===== src/rtl/bit_scan_encoder_if.sv =====
// Handshake bundle for bit_scan_encoder: word input stream and per-bit index output stream.
// The optional out_count signal exists only when BIT_SCAN_POPCOUNT_EN is defined.
interface bit_scan_encoder_if #(
    parameter int WIDTH = 16
);
    localparam int IDX_W = $clog2(WIDTH);
    localparam int CNT_W = $clog2(WIDTH + 1);

    logic             in_valid;
    logic             in_ready;
    logic [WIDTH-1:0] in_word;
    logic             in_msb_first;
    logic             out_valid;
    logic             out_ready;
    logic [IDX_W-1:0] out_index;
    logic             out_last;
    logic             out_empty;
`ifdef BIT_SCAN_POPCOUNT_EN
    logic [CNT_W-1:0] out_count;
`endif

    modport master (
        output in_valid, in_word, in_msb_first, out_ready,
`ifdef BIT_SCAN_POPCOUNT_EN
        input  out_count,
`endif
        input  in_ready, out_valid, out_index, out_last, out_empty
    );

    modport slave (
        input  in_valid, in_word, in_msb_first, out_ready,
`ifdef BIT_SCAN_POPCOUNT_EN
        output out_count,
`endif
        output in_ready, out_valid, out_index, out_last, out_empty
    );
endinterface


===== src/rtl/bit_scan_encoder.sv =====
// Streaming bit-scan encoder: accepts a word, then emits one beat per set bit (LSB- or MSB-first).
// Optional popcount output enabled by defining BIT_SCAN_POPCOUNT_EN.
module bit_scan_encoder #(
    parameter int WIDTH = 16
) (
    input  logic                clk,
    input  logic                rst,
    input  logic                clk_en,
    bit_scan_encoder_if.slave   bus
);
    localparam int IDX_W = $clog2(WIDTH);

    typedef enum logic [1:0] {
        IDLE  = 2'd0,
        SCAN  = 2'd1,
        EMPTY = 2'd2
    } state_t;

    state_t           state, next_state;
    logic [WIDTH-1:0] residual, next_residual;
    logic             msb_first, next_msb_first;
    logic [IDX_W-1:0] scan_idx;
    logic             one_left;
    logic             in_fire, out_fire;

    // The last match in each loop wins, so the forward loop finds the highest bit.
    always_comb begin
        scan_idx = '0;
        if (msb_first) begin
            for (int i = 0; i < WIDTH; i++) begin
                if (residual[i]) scan_idx = IDX_W'(i);
            end
        end else begin
            for (int i = WIDTH - 1; i >= 0; i--) begin
                if (residual[i]) scan_idx = IDX_W'(i);
            end
        end
    end

    assign one_left = (residual != '0) && ((residual & (residual - WIDTH'(1))) == '0);

    assign bus.in_ready  = (state == IDLE) && clk_en;
    assign bus.out_valid = (state != IDLE) && clk_en;
    assign bus.out_index = (state == SCAN) ? scan_idx : '0;
    assign bus.out_last  = ((state == SCAN) && one_left) || (state == EMPTY);
    assign bus.out_empty = (state == EMPTY);

    assign in_fire  = bus.in_valid && bus.in_ready;
    assign out_fire = bus.out_valid && bus.out_ready;

    always_comb begin
        next_state     = state;
        next_residual  = residual;
        next_msb_first = msb_first;
        case (state)
            IDLE: begin
                if (in_fire) begin
                    next_residual  = bus.in_word;
                    next_msb_first = bus.in_msb_first;
                    next_state     = (bus.in_word != '0) ? SCAN : EMPTY;
                end
            end
            SCAN: begin
                if (out_fire) begin
                    next_residual = residual & ~(WIDTH'(1) << scan_idx);
                    if (one_left) next_state = IDLE;
                end
            end
            EMPTY: begin
                if (out_fire) next_state = IDLE;
            end
            default: next_state = IDLE;
        endcase
    end

    always_ff @(posedge clk or posedge rst) begin
        if (rst) begin
            state     <= IDLE;
            residual  <= '0;
            msb_first <= 1'b0;
        end else if (clk_en) begin
            state     <= next_state;
            residual  <= next_residual;
            msb_first <= next_msb_first;
        end
    end

`ifdef BIT_SCAN_POPCOUNT_EN
    localparam int CNT_W = $clog2(WIDTH + 1);

    logic [CNT_W-1:0] count;

    // A zero word captures a count of 0, which is what EMPTY beats must report.
    always_ff @(posedge clk or posedge rst) begin
        if (rst) begin
            count <= '0;
        end else if (clk_en && in_fire) begin
            count <= CNT_W'($countones(bus.in_word));
        end
    end

    assign bus.out_count = (state == SCAN) ? count : '0;
`endif
endmodule


===== src/flat_wrapper.sv =====
// flat-port wrapper written by rule: the top's interface ports become plain ports
module bit_scan_encoder_flat 
#(
    parameter int WIDTH = 16
)
  (clk, rst, clk_en, bus_in_valid, bus_in_word, bus_in_msb_first, bus_out_ready, bus_in_ready, bus_out_valid, bus_out_index, bus_out_last, bus_out_empty);
  bit_scan_encoder_if #(.WIDTH(WIDTH)) bus_i ();
  input  logic clk;
  input  logic rst;
  input  logic clk_en;
  input wire logic [$bits(bus_i.in_valid)-1:0] bus_in_valid;
  input wire logic [$bits(bus_i.in_word)-1:0] bus_in_word;
  input wire logic [$bits(bus_i.in_msb_first)-1:0] bus_in_msb_first;
  input wire logic [$bits(bus_i.out_ready)-1:0] bus_out_ready;
  output wire logic [$bits(bus_i.in_ready)-1:0] bus_in_ready;
  output wire logic [$bits(bus_i.out_valid)-1:0] bus_out_valid;
  output wire logic [$bits(bus_i.out_index)-1:0] bus_out_index;
  output wire logic [$bits(bus_i.out_last)-1:0] bus_out_last;
  output wire logic [$bits(bus_i.out_empty)-1:0] bus_out_empty;
  assign bus_i.in_valid = bus_in_valid;
  assign bus_i.in_word = bus_in_word;
  assign bus_i.in_msb_first = bus_in_msb_first;
  assign bus_i.out_ready = bus_out_ready;
  assign bus_in_ready = bus_i.in_ready;
  assign bus_out_valid = bus_i.out_valid;
  assign bus_out_index = bus_i.out_index;
  assign bus_out_last = bus_i.out_last;
  assign bus_out_empty = bus_i.out_empty;
  bit_scan_encoder #(.WIDTH(WIDTH)) u_core (.clk(clk), .rst(rst), .clk_en(clk_en), .bus(bus_i));
endmodule

===== config.mk =====
export PLATFORM = ihp-sg13g2
export DESIGN_NAME = bit_scan_encoder_flat
export DESIGN_NICKNAME = d
export VERILOG_FILES = /design/src/rtl/bit_scan_encoder_if.sv /design/src/rtl/bit_scan_encoder.sv /design/src/flat_wrapper.sv
export SDC_FILE = /design/constraint.sdc
export NUM_CORES = 1
export LEC_CHECK = 0
export ABC_AREA = 1
export BUFFER_PORTS_ARGS = -buffer_cell sg13g2_buf_2
export CAP_MARGIN = 10
export CORE_MARGIN = 17
export CORE_UTILIZATION = 60
export CTS_BUF_LIST = sg13g2_buf_4 sg13g2_buf_8
export DETAILED_ROUTE_END_ITERATION = 8
export GPL_TIMING_DRIVEN = 0
export PLACE_DENSITY_LB_ADDON = 0.3
export SETUP_SLACK_MARGIN = 0.05
export SKIP_LAST_GASP = 1
export SYNTH_ARGS = -nofsm -noshare
export SYNTH_HDL_FRONTEND = slang
export SYNTH_SLANG_ARGS = --single-unit

===== constraint.sdc =====
create_clock -name clk -period 2.3 [get_ports clk]
set_input_delay 0.575 -clock clk [delete_from_list [all_inputs] [get_ports clk]]
set_output_delay 0.575 -clock clk [all_outputs]
set_load 0.02 [all_outputs]

==> flow_metrics.env, run 1 <==
export IMPL_outcome="finished, final reports clean"
export IMPL_finalHoldViolations=0
export IMPL_track_usage=0.0928
export IMPL_dr_first_iter_drc_count=172
export IMPL_drive_gt1_frac=0.247
export IMPL_cellPowerDensity_nw_per_um2=577
export IMPL_reg2reg_from="u_core.residual[2]"
export IMPL_max_freq_mhz=485
export IMPL_viasPerCell=6.05
export IMPL_synth_comb_area_leader="simple AND/OR/NAND/NOR gates"
export IMPL_pre_cts_ws_ps=367
export IMPL_syn_num_nets=286
export IMPL_fin_worst_skew_ps=5.01
export IMPL_p_leak_uw=0.0940
export IMPL_numCtsBuffers=5
export IMPL_io_pins=30
export IMPL_initial_core_util=0.631
export IMPL_crit_chain="nor2_1 -> inv_2 -> nor2_2 -> nand2_2 -> inv_2 -> o21ai_1 -> nor3_2 -> nand4_1 -> buf_2 -> o21ai_1 -> buf_2"
export IMPL_synth_largest_area_cell="dfrbpq_1"
export IMPL_synthDistinctLibCells=25
export IMPL_holdCritPathClass="flip-flop to flip-flop"
export IMPL_endpoint_kind="output pin"
export IMPL_setup_slack_ps=239
export IMPL_finalWirelength_mm=6.93
export IMPL_synth_warning_count=1
export IMPL_synth_seq_area_share=0.307
export IMPL_required_ps=1730
export IMPL_drtPass1Iterations=4
export IMPL_p_total_uw=2010
export IMPL_grt_max_degree=9
export IMPL_overflow=0
export IMPL_synth_xor_area_frac=0
export IMPL_maxSlewViolCount=0
export IMPL_holdBufCountCts=0
export IMPL_insertion_delay_ps=190
export IMPL_antenna_left=0
export IMPL_rows=18
export IMPL_muxShareOfSynthArea=0
export IMPL_maxSlewHeadroom=0.897
export IMPL_first_global_vias=1849
export IMPL_fin_crit_sh=0.896
export IMPL_place_congestion=0.568
export IMPL_port_buffers=29
export IMPL_dp_hpwl_mm=5.65
export IMPL_arrival_ps=1490
export IMPL_yosys_top_cells_area="dfrbpq_1, nor2_1, a21oi_1"
export IMPL_cts_sinks=19
export IMPL_drv_fanout=0
export IMPL_post_route_min_period_ps=2060
export IMPL_min_delay_start="u_core.residual[6]"
export IMPL_ys_ff_latch=19
export IMPL_nWellTaps=0
export IMPL_area_delta_synth_final_pct=14.7
export IMPL_critical_path_max_stage_delay_ps=200
export IMPL_post_drt_wl_per_cell_um=22.2
export IMPL_cts_buffer_depth=2
export IMPL_path_class="flip-flop to output pin"
export IMPL_diodes=0
export IMPL_fin_util=0.724
export IMPL_maxCapViolations=0
export IMPL_tritoncts="done"
export IMPL_setup_viol=0
export IMPL_netlist_area_um2=3030
export IMPL_dieArea_um2=11000
export IMPL_die_w_um=105
export IMPL_avgSynthCellArea_um2=11.5
export IMPL_cts_root_buf="buf_4"
export IMPL_antenna_found_initial=0
export IMPL_placedCellCount=305
export IMPL_chipHeight_um=105
export IMPL_vias=1887
export IMPL_synth_cells=264
export IMPL_tightest_slew_ps=259
export IMPL_startpoint="u_core.residual[6]"
export IMPL_cts_max_level=2
export IMPL_instances_no_fill=312
export IMPL_start_kind="flip-flop"
export IMPL_synth_compound_area_frac=0.187
export IMPL_cts_clk_slew_worst_paths_ps=40
export IMPL_num_nets_final=335
export IMPL_synthSimpleGateAreaFrac=0.410
export IMPL_rsz0062_at_grt="no"
export IMPL_grt_pass1_wl_mm=11.1
export IMPL_synth_top_area_frac=0.307
export IMPL_irDropWorstVdd_mv=10.7
export IMPL_drc=0
export IMPL_crit_fanout=4
export IMPL_core_area_um2=4800
export IMPL_critPathSlowestCell="dfrbpq_1"
export IMPL_ys_flop_type="dfrbpq_1"
export IMPL_finalSetupTns_ps=0
## worst max-delay path: cells and delay by family (launching register included)
kind | cells | cell delay [ps]
flops | 1 | 200
compound gates | 2 | 170
simple gates | 5 | 560
buf+inv | 4 | 360
## cell usage in the layout, fill, tap and decap left out, drive strengths merged, types with 4 or more instances in the layout
cell type and instances:
nor2 53, a21oi 43, nand3 9, buf 51
o21ai 10, nor4 4, inv 34, nand4 10
nand2 64, dfrbpq 19
## per-layer routing
layer	GRT usage	part of all wire	up-vias	wire length (µm)
Metal1	-	-	977	-
Metal2	0.237	0.49	839	3420
Metal3	0.140	0.44	71	3070
Metal4	0.00801	0.062	0	432
Metal5	0	0	-	0
## power by group
group / total, µW / switching, µW / internal [µW]
sequential: 782 / 124 / 658
clock: 161 / 79.4 / 81.2
combinational: 1060 / 693 / 370
total: 2010 / 896 / 1110
## cells by family after synthesis
group	Yosys count
flops	19
simple gates	148
compound gates	58
buf+inv	39
## per-stage QoR
step | hold slack (ps) | area, µm²
5_1_grt | 362 | 3470
6_report | 345 | 3470
2_1_floorplan | 301 | 3030
3_5_place_dp | 329 | 3380
3_3_place_gp | 322 | 3290
4_1_cts | 341 | 3460
## area by class of cell
| cell class | instances | area, µm² |
|---|---|---|
| plain buffers | 6 | 65.3 |
| clock buffers | 5 | 72.6 |
| clock inverters | 1 | 5.44 |
| fillers | 277 | 1330 |
| inverters | 33 | 227 |
| multi-input cells | 206 | 1810 |
| flip-flops and latches | 19 | 931 |
| repair buffers | 42 | 359 |
## registers in the layout (all words and copies together), names as in the netlist
| signal | count |
|---|---|
| u_core.msb_first | 1 |
| u_core.residual | 16 |
| u_core.state | 2 |
## cells in the mapped netlist, types with 3 or more instances
library cell   n
nor2_1        49
nand2_1       48
a21oi_1       39
dfrbpq_1      19
inv_1         19
nand2_2       16
nand4_1       10
o21ai_1       10
nand3_1        9
inv_2          8
inv_4          6
a21oi_2        4
nor2_2         4
nor4_1         4
a21o_1         3
buf_1          3
## path summary, 6_finish.rpt
check	slack [ps]	end	cells after the start
max reg2reg	630	u_core.residual[8]	22
max	240	bus_out_last	11
min reg2reg	340	u_core.residual[6]	2
min	340	u_core.residual[6]	2
min in group asynchronous	590	u_core.residual[2]	2
max in group asynchronous	1130	u_core.residual[3]	4
## what timing repair did
action,CTS,global route
hold endpoints to repair,0,0
setup buffers,0,1
gates resized for setup,0,1
setup endpoints to repair,0,1
(Power assumes the default switching activity.)
==> run 2: changes to the inputs <==
- ABC_AREA: 1 -> not set
- MAX_ROUTING_LAYER: not set -> Metal4
- PLACE_DENSITY: not set -> 0.93
- PLACE_DENSITY_LB_ADDON: 0.3 -> not set
==> run 2 against run 1 <==
Compared with the run above: flip-flop and latch count stayed put; first-iteration DRC count increased by 8.7%; non-clock buffer count down 1; combinational power fell by 24%; critical path depth fell by 1; largest cell class unchanged; highest routed layer unchanged.
==> flow_metrics.env, run 2 <==
export IMPL_path_class="flip-flop to output pin"
export IMPL_final_cell_mix="nand2_1, buf_2, nor2_1"
export IMPL_dp_hpwl_mm=4.75
export IMPL_p_leak_uw=0.0885
export IMPL_largest_reg_flops=16
export IMPL_finalWirelength_mm=6.06
export IMPL_core_area_um2=4260
export IMPL_place_congestion=0.662
export IMPL_first_global_vias=1714
export IMPL_area_delta_synth_final_pct=16.4
export IMPL_cts_buffer_depth=2
export IMPL_synth_largest_area_cell="dfrbpq_1"
export IMPL_die_w_um=101
export IMPL_hold_end="u_core.state[0]"
export IMPL_max_freq_mhz=470
export IMPL_dieArea_um2=10100
export IMPL_maxSlewViolCount=0
export IMPL_fin_worst_hold_slack_ps=353
export IMPL_nWellTaps=0
export IMPL_start_kind="flip-flop"
export IMPL_drive_gt1_frac=0.181
export IMPL_endpoint_kind="output pin"
export IMPL_tightest_slew_ps=375
export IMPL_grt_max_degree=9
export IMPL_numCtsBuffers=5
export IMPL_drc=0
export IMPL_ys_flop_type="dfrbpq_1"
export IMPL_yosys_top_cells_area="dfrbpq_1, nand2_1, nor2_1"
export IMPL_cts_sinks=19
export IMPL_reg2reg_depth=8
export IMPL_outcome="finished, final reports clean"
export IMPL_post_drt_wl_per_cell_um=24.3
export IMPL_synth_commonest_cells="nand2_1, nor2_1, dfrbpq_1"
export IMPL_viasPerCell=6.80
export IMPL_p_total_uw=1760
export IMPL_diodes=0
export IMPL_synth_top_area_frac=0.350
export IMPL_cts_clk_slew_worst_paths_ps=40
export IMPL_port_buffers=29
export IMPL_num_nets_final=272
export IMPL_cts_root_buf="buf_4"
export IMPL_holdBufCountCts=0
export IMPL_crit_fanout=8
export IMPL_antenna_found_initial=0
export IMPL_netlist_area_um2=2660
export IMPL_synth_most_common_cell="nand2_1"
export IMPL_synth_seq_area_share=0.350
export IMPL_tritoncts="done"
export IMPL_maxSlewHeadroom=0.851
export IMPL_cellPowerDensity_nw_per_um2=567
export IMPL_final_common_cell="nand2_1"
export IMPL_irDropWorstVdd_mv=3.62
export IMPL_track_usage=0.128
export IMPL_synth_cells=203
export IMPL_reg_top3="u_core.residual: 16 flops, u_core.state: 2 flops, u_core.msb_first: 1 flops"
export IMPL_initial_core_util=0.625
export IMPL_syn_num_nets=225
export IMPL_drtPass1Iterations=4
export IMPL_grt_pass1_wl_mm=10.1
export IMPL_regMostFlops="u_core.residual"
export IMPL_vias=1694
export IMPL_holdCritPathClass="flip-flop to flip-flop"
export IMPL_cts_max_level=2
export IMPL_ys_ff_latch=19
export IMPL_chipHeight_um=101
export IMPL_avgSynthCellArea_um2=13.1
export IMPL_reg2reg_from="u_core.residual[7]"
export IMPL_timing_rr_end="u_core.residual[11]"
export IMPL_overflow=0
export IMPL_finalSetupTns_ps=0
export IMPL_finalHoldViolations=0
export IMPL_drv_fanout=0
export IMPL_antenna_left=0
export IMPL_holdPathStages=1
export IMPL_rows=17
export IMPL_maxCapViolations=0
export IMPL_rsz0062_at_grt="no"
export IMPL_arrival_ps=1550
export IMPL_setup_viol=0
export IMPL_required_ps=1730
export IMPL_post_route_min_period_ps=2130
export IMPL_synthDistinctLibCells=28
export IMPL_dr_first_iter_drc_count=187
export IMPL_min_delay_start="u_core.state[1]"
export IMPL_fin_worst_skew_ps=5.23
export IMPL_io_pins=30
export IMPL_insertion_delay_ps=190
export IMPL_fin_crit_sh=0.924
export IMPL_synth_warning_count=1
export IMPL_r2r_slack_ps=760
-- run 2: cell type report --
| type | instances | area [µm²] |
|---|---|---|
| clock inverters | 1 | 5.44 |
| fillers | 209 | 1160 |
| clock buffers | 5 | 72.6 |
| multi-input cells | 171 | 1630 |
| inverters | 6 | 32.7 |
| repair buffers | 40 | 352 |
| flip-flops and latches | 19 | 931 |
| plain buffers | 7 | 74.4 |
-- run 2: worst max path at each step --
stage                  startpoint      endpoint  slack (ps)  depth (start not counted)
6_report       u_core.residual[7]  bus_out_last         170                         10
5_1_grt        u_core.residual[7]  bus_out_last          70                         10
4_1_cts        u_core.residual[7]  bus_out_last         120                         10
3_5_place_dp   u_core.residual[7]  bus_out_last         190                          9
3_3_place_gp   u_core.residual[6]  bus_out_last         390                          7
2_1_floorplan  u_core.residual[7]  bus_out_last         610                          7
-- run 2: power by group --
part	total, µW	internal (µW)	switching [µW]
Combinational	810	335	475
Clock	157	81.2	75.7
Sequential	790	643	147
-- run 2: through the flow --
step	setup WS (ps)	std cells	util	area, µm²
3_3_place_gp	385	232	0.687	2920
3_5_place_dp	195	241	0.702	2990
6_report	175	249	0.728	3100
5_1_grt	65.9	249	0.728	3100
4_1_cts	116	248	0.725	3090
2_1_floorplan	610	203	-	2660
-- run 2: critical path, cell delays in order, from the launching register on --
cell      delay [ps]
dfrbpq_1         180
buf_8             70
buf_1            140
nor4_2           160
nand3_1          120
buf_4            110
mux2_2           140
a21oi_1           80
nor3_2           130
a21o_1           140
buf_2            100
-- run 2: routing by layer --
| layer | wire length, µm | up-vias | track usage |
|---|---|---|---|
| Metal3 | 2680 | 77 | 0.137 |
| Metal4 | 417 | 0 | 0.00847 |
| Metal1 | - | 846 | - |
| Metal5 | 0 | - | - |
| Metal2 | 2970 | 771 | 0.237 |
-- run 2: repair_timing --
item | CTS | global route
setup buffers | 1 | 1
gates resized for setup | 1 | 1
pin swaps | 1 | 2
endpoints found under the setup margin | 1 | 1
endpoints found under the hold margin | 0 | 0
-- run 2: kinds of logic (layout without fill, tap and decap cells) --
| kind of cell | count (synthesis) | in the layout | synth area share |
|---|---|---|---|
| compound gates | 55 | 55 | 0.223 |
| simple gates | 114 | 114 | 0.374 |
| mux | 1 | 1 | 0.00751 |
| xor+xnor | 1 | 1 | 0.00546 |
| flops | 19 | 19 | 0.350 |
| buf+inv | 13 | 59 | 0.0403 |
==> run 3: changes to the inputs <==
- CTS_BUF_LIST: sg13g2_buf_4 sg13g2_buf_8 -> sg13g2_buf_8
- SLEW_MARGIN: not set -> 20
==> run 3 against run 2 <==
Compared with the run above: combinational power hardly changed; critical path depth unchanged; routed wire length shrank 0.78%; non-clock buffer count shrank 1; total power up 5.2%; critical endpoint unchanged.
==> flow_metrics.env, run 3 (synthesized netlist as in run 2, its figures left out) <==
export IMPL_finalSetupTns_ps=0
export IMPL_crit_fanout=8
export IMPL_maxCapViolations=0
export IMPL_vias=1698
export IMPL_finalWirelength_mm=6.01
export IMPL_chipHeight_um=101
export IMPL_finalHoldViolations=0
export IMPL_final_cell_mix="nand2_1, buf_2, nor2_1"
export IMPL_cts_root_buf="buf_8"
export IMPL_instances_no_fill=248
export IMPL_port_buffers=29
export IMPL_rsz0062_at_grt="no"
export IMPL_viasPerCell=6.85
export IMPL_tightest_slew_ps=369
export IMPL_antenna_left=0
export IMPL_rows=17
export IMPL_maxSlewViolCount=0
export IMPL_holdCritPathClass="flip-flop to flip-flop"
export IMPL_io_pins=30
export IMPL_cellPowerDensity_nw_per_um2=590
export IMPL_holdBufCountCts=0
export IMPL_grt_pass1_wl_mm=10.1
export IMPL_grt_max_degree=9
export IMPL_initial_core_util=0.625
export IMPL_nWellTaps=0
export IMPL_start_kind="flip-flop"
export IMPL_place_congestion=0.662
export IMPL_dp_hpwl_mm=4.75
export IMPL_numCtsBuffers=5
export IMPL_maxSlewHeadroom=0.853
export IMPL_largest_reg_flops=16
export IMPL_track_usage=0.128
export IMPL_core_area_um2=4260
export IMPL_regMostFlops="u_core.residual"
export IMPL_drive_gt1_frac=0.177
export IMPL_endpoint_kind="output pin"
export IMPL_num_nets_final=271
export IMPL_cts_clk_slew_worst_paths_ps=30
export IMPL_final_common_cell="nand2_1"
export IMPL_cts_buffer_depth=2
export IMPL_first_global_vias=1690
export IMPL_area_delta_synth_final_pct=17.8
export IMPL_post_route_min_period_ps=2110
export IMPL_reg_top3="u_core.residual: 16 flops, u_core.state: 2 flops, u_core.msb_first: 1 flops"
export IMPL_path_class="flip-flop to output pin"
export IMPL_post_drt_wl_per_cell_um=24.3
export IMPL_fill_cells=205
export IMPL_tritoncts="done"
export IMPL_drtPass1Iterations=4
export IMPL_p_leak_uw=0.0885
export IMPL_max_freq_mhz=473
export IMPL_cts_max_level=2
export IMPL_diodes=0
export IMPL_die_w_um=101
export IMPL_outcome="finished, final reports clean"
export IMPL_drc=0
export IMPL_overflow=0
export IMPL_fin_crit_sh=0.919
export IMPL_required_ps=1730
export IMPL_insertion_delay_ps=140
export IMPL_dieArea_um2=10100
export IMPL_irDropWorstVdd_mv=3.83
export IMPL_placedCellCount=241
export IMPL_cts_sinks=19
export IMPL_setup_viol=0
export IMPL_drv_fanout=0
export IMPL_antenna_found_initial=0
export IMPL_arrival_ps=1540
export IMPL_dr_first_iter_drc_count=160
export IMPL_fin_worst_skew_ps=2.34
## run 3: cell count changes in the layout (fill, tap and decap cells not counted)
cell   change
buf_4      -5
buf_8      +5
buf_2      -1
## run 3: routing by layer
layer / wire length, µm / GRT usage / part of all wire
Metal2: 2930 / 0.237 / 0.49
Metal3: 2670 / 0.139 / 0.44
Metal4: 420 / 0.00548 / 0.070
Metal5: 0 / - / 0
## run 3: cell type report
type | count | area, µm² | share of cell area
Clock inverter | 1 | 5.44 | 0.00174
Sequential cell | 19 | 931 | 0.297
Multi-Input combinational cell | 171 | 1630 | 0.520
Inverter | 6 | 32.7 | 0.0104
Timing Repair Buffer | 39 | 343 | 0.109
Buffer | 7 | 74.4 | 0.0237
Clock buffer | 5 | 118 | 0.0376
## run 3: per-stage QoR
step	hold WS [ps]	cell area [µm²]	power (µW)	setup slack (ps)	util
global placement	321	2920	1540	385	0.687
floorplan	291	2660	1330	610	-
finish	346	3130	1850	186	0.736
global route	384	3130	1980	66.8	0.736
CTS	354	3130	1840	92.6	0.734
detailed placement	315	2990	1580	195	0.702
## run 3: power breakdown
part | internal [µW] | switching [µW]
registers | 645 | 145
logic | 333 | 477
clock network | 161 | 88.0
## run 3: path summary, 6_finish.rpt
path | from | end | slack [ps] | cells after the start
max reg2reg | u_core.residual[7] | u_core.residual[11] | 770 | 8
min reg2reg | u_core.state[1] | u_core.state[0] | 350 | 1
min | u_core.state[1] | u_core.state[0] | 350 | 1
max in group asynchronous | rst | u_core.residual[14] | 1190 | 4
min in group asynchronous | rst | u_core.residual[9] | 820 | 3
max | u_core.residual[4] | bus_out_last | 190 | 10
## run 3: critical path, cell delays in order, from the launching register on
cell and delay (ps):
dfrbpq_1 170, buf_4 70, buf_1 140, nor4_2 200, nand3_1 120, buf_4 110
mux2_2 140, a21oi_1 80, nor3_2 150, a21o_1 130, buf_2 100
## run 3: timing repair
item	CTS	global route
setup buffers	1	0
hold endpoints to repair	0	0
resized for setup	0	1
pin swaps	1	1
gates cloned	0	0
endpoints found under the setup margin	1	1
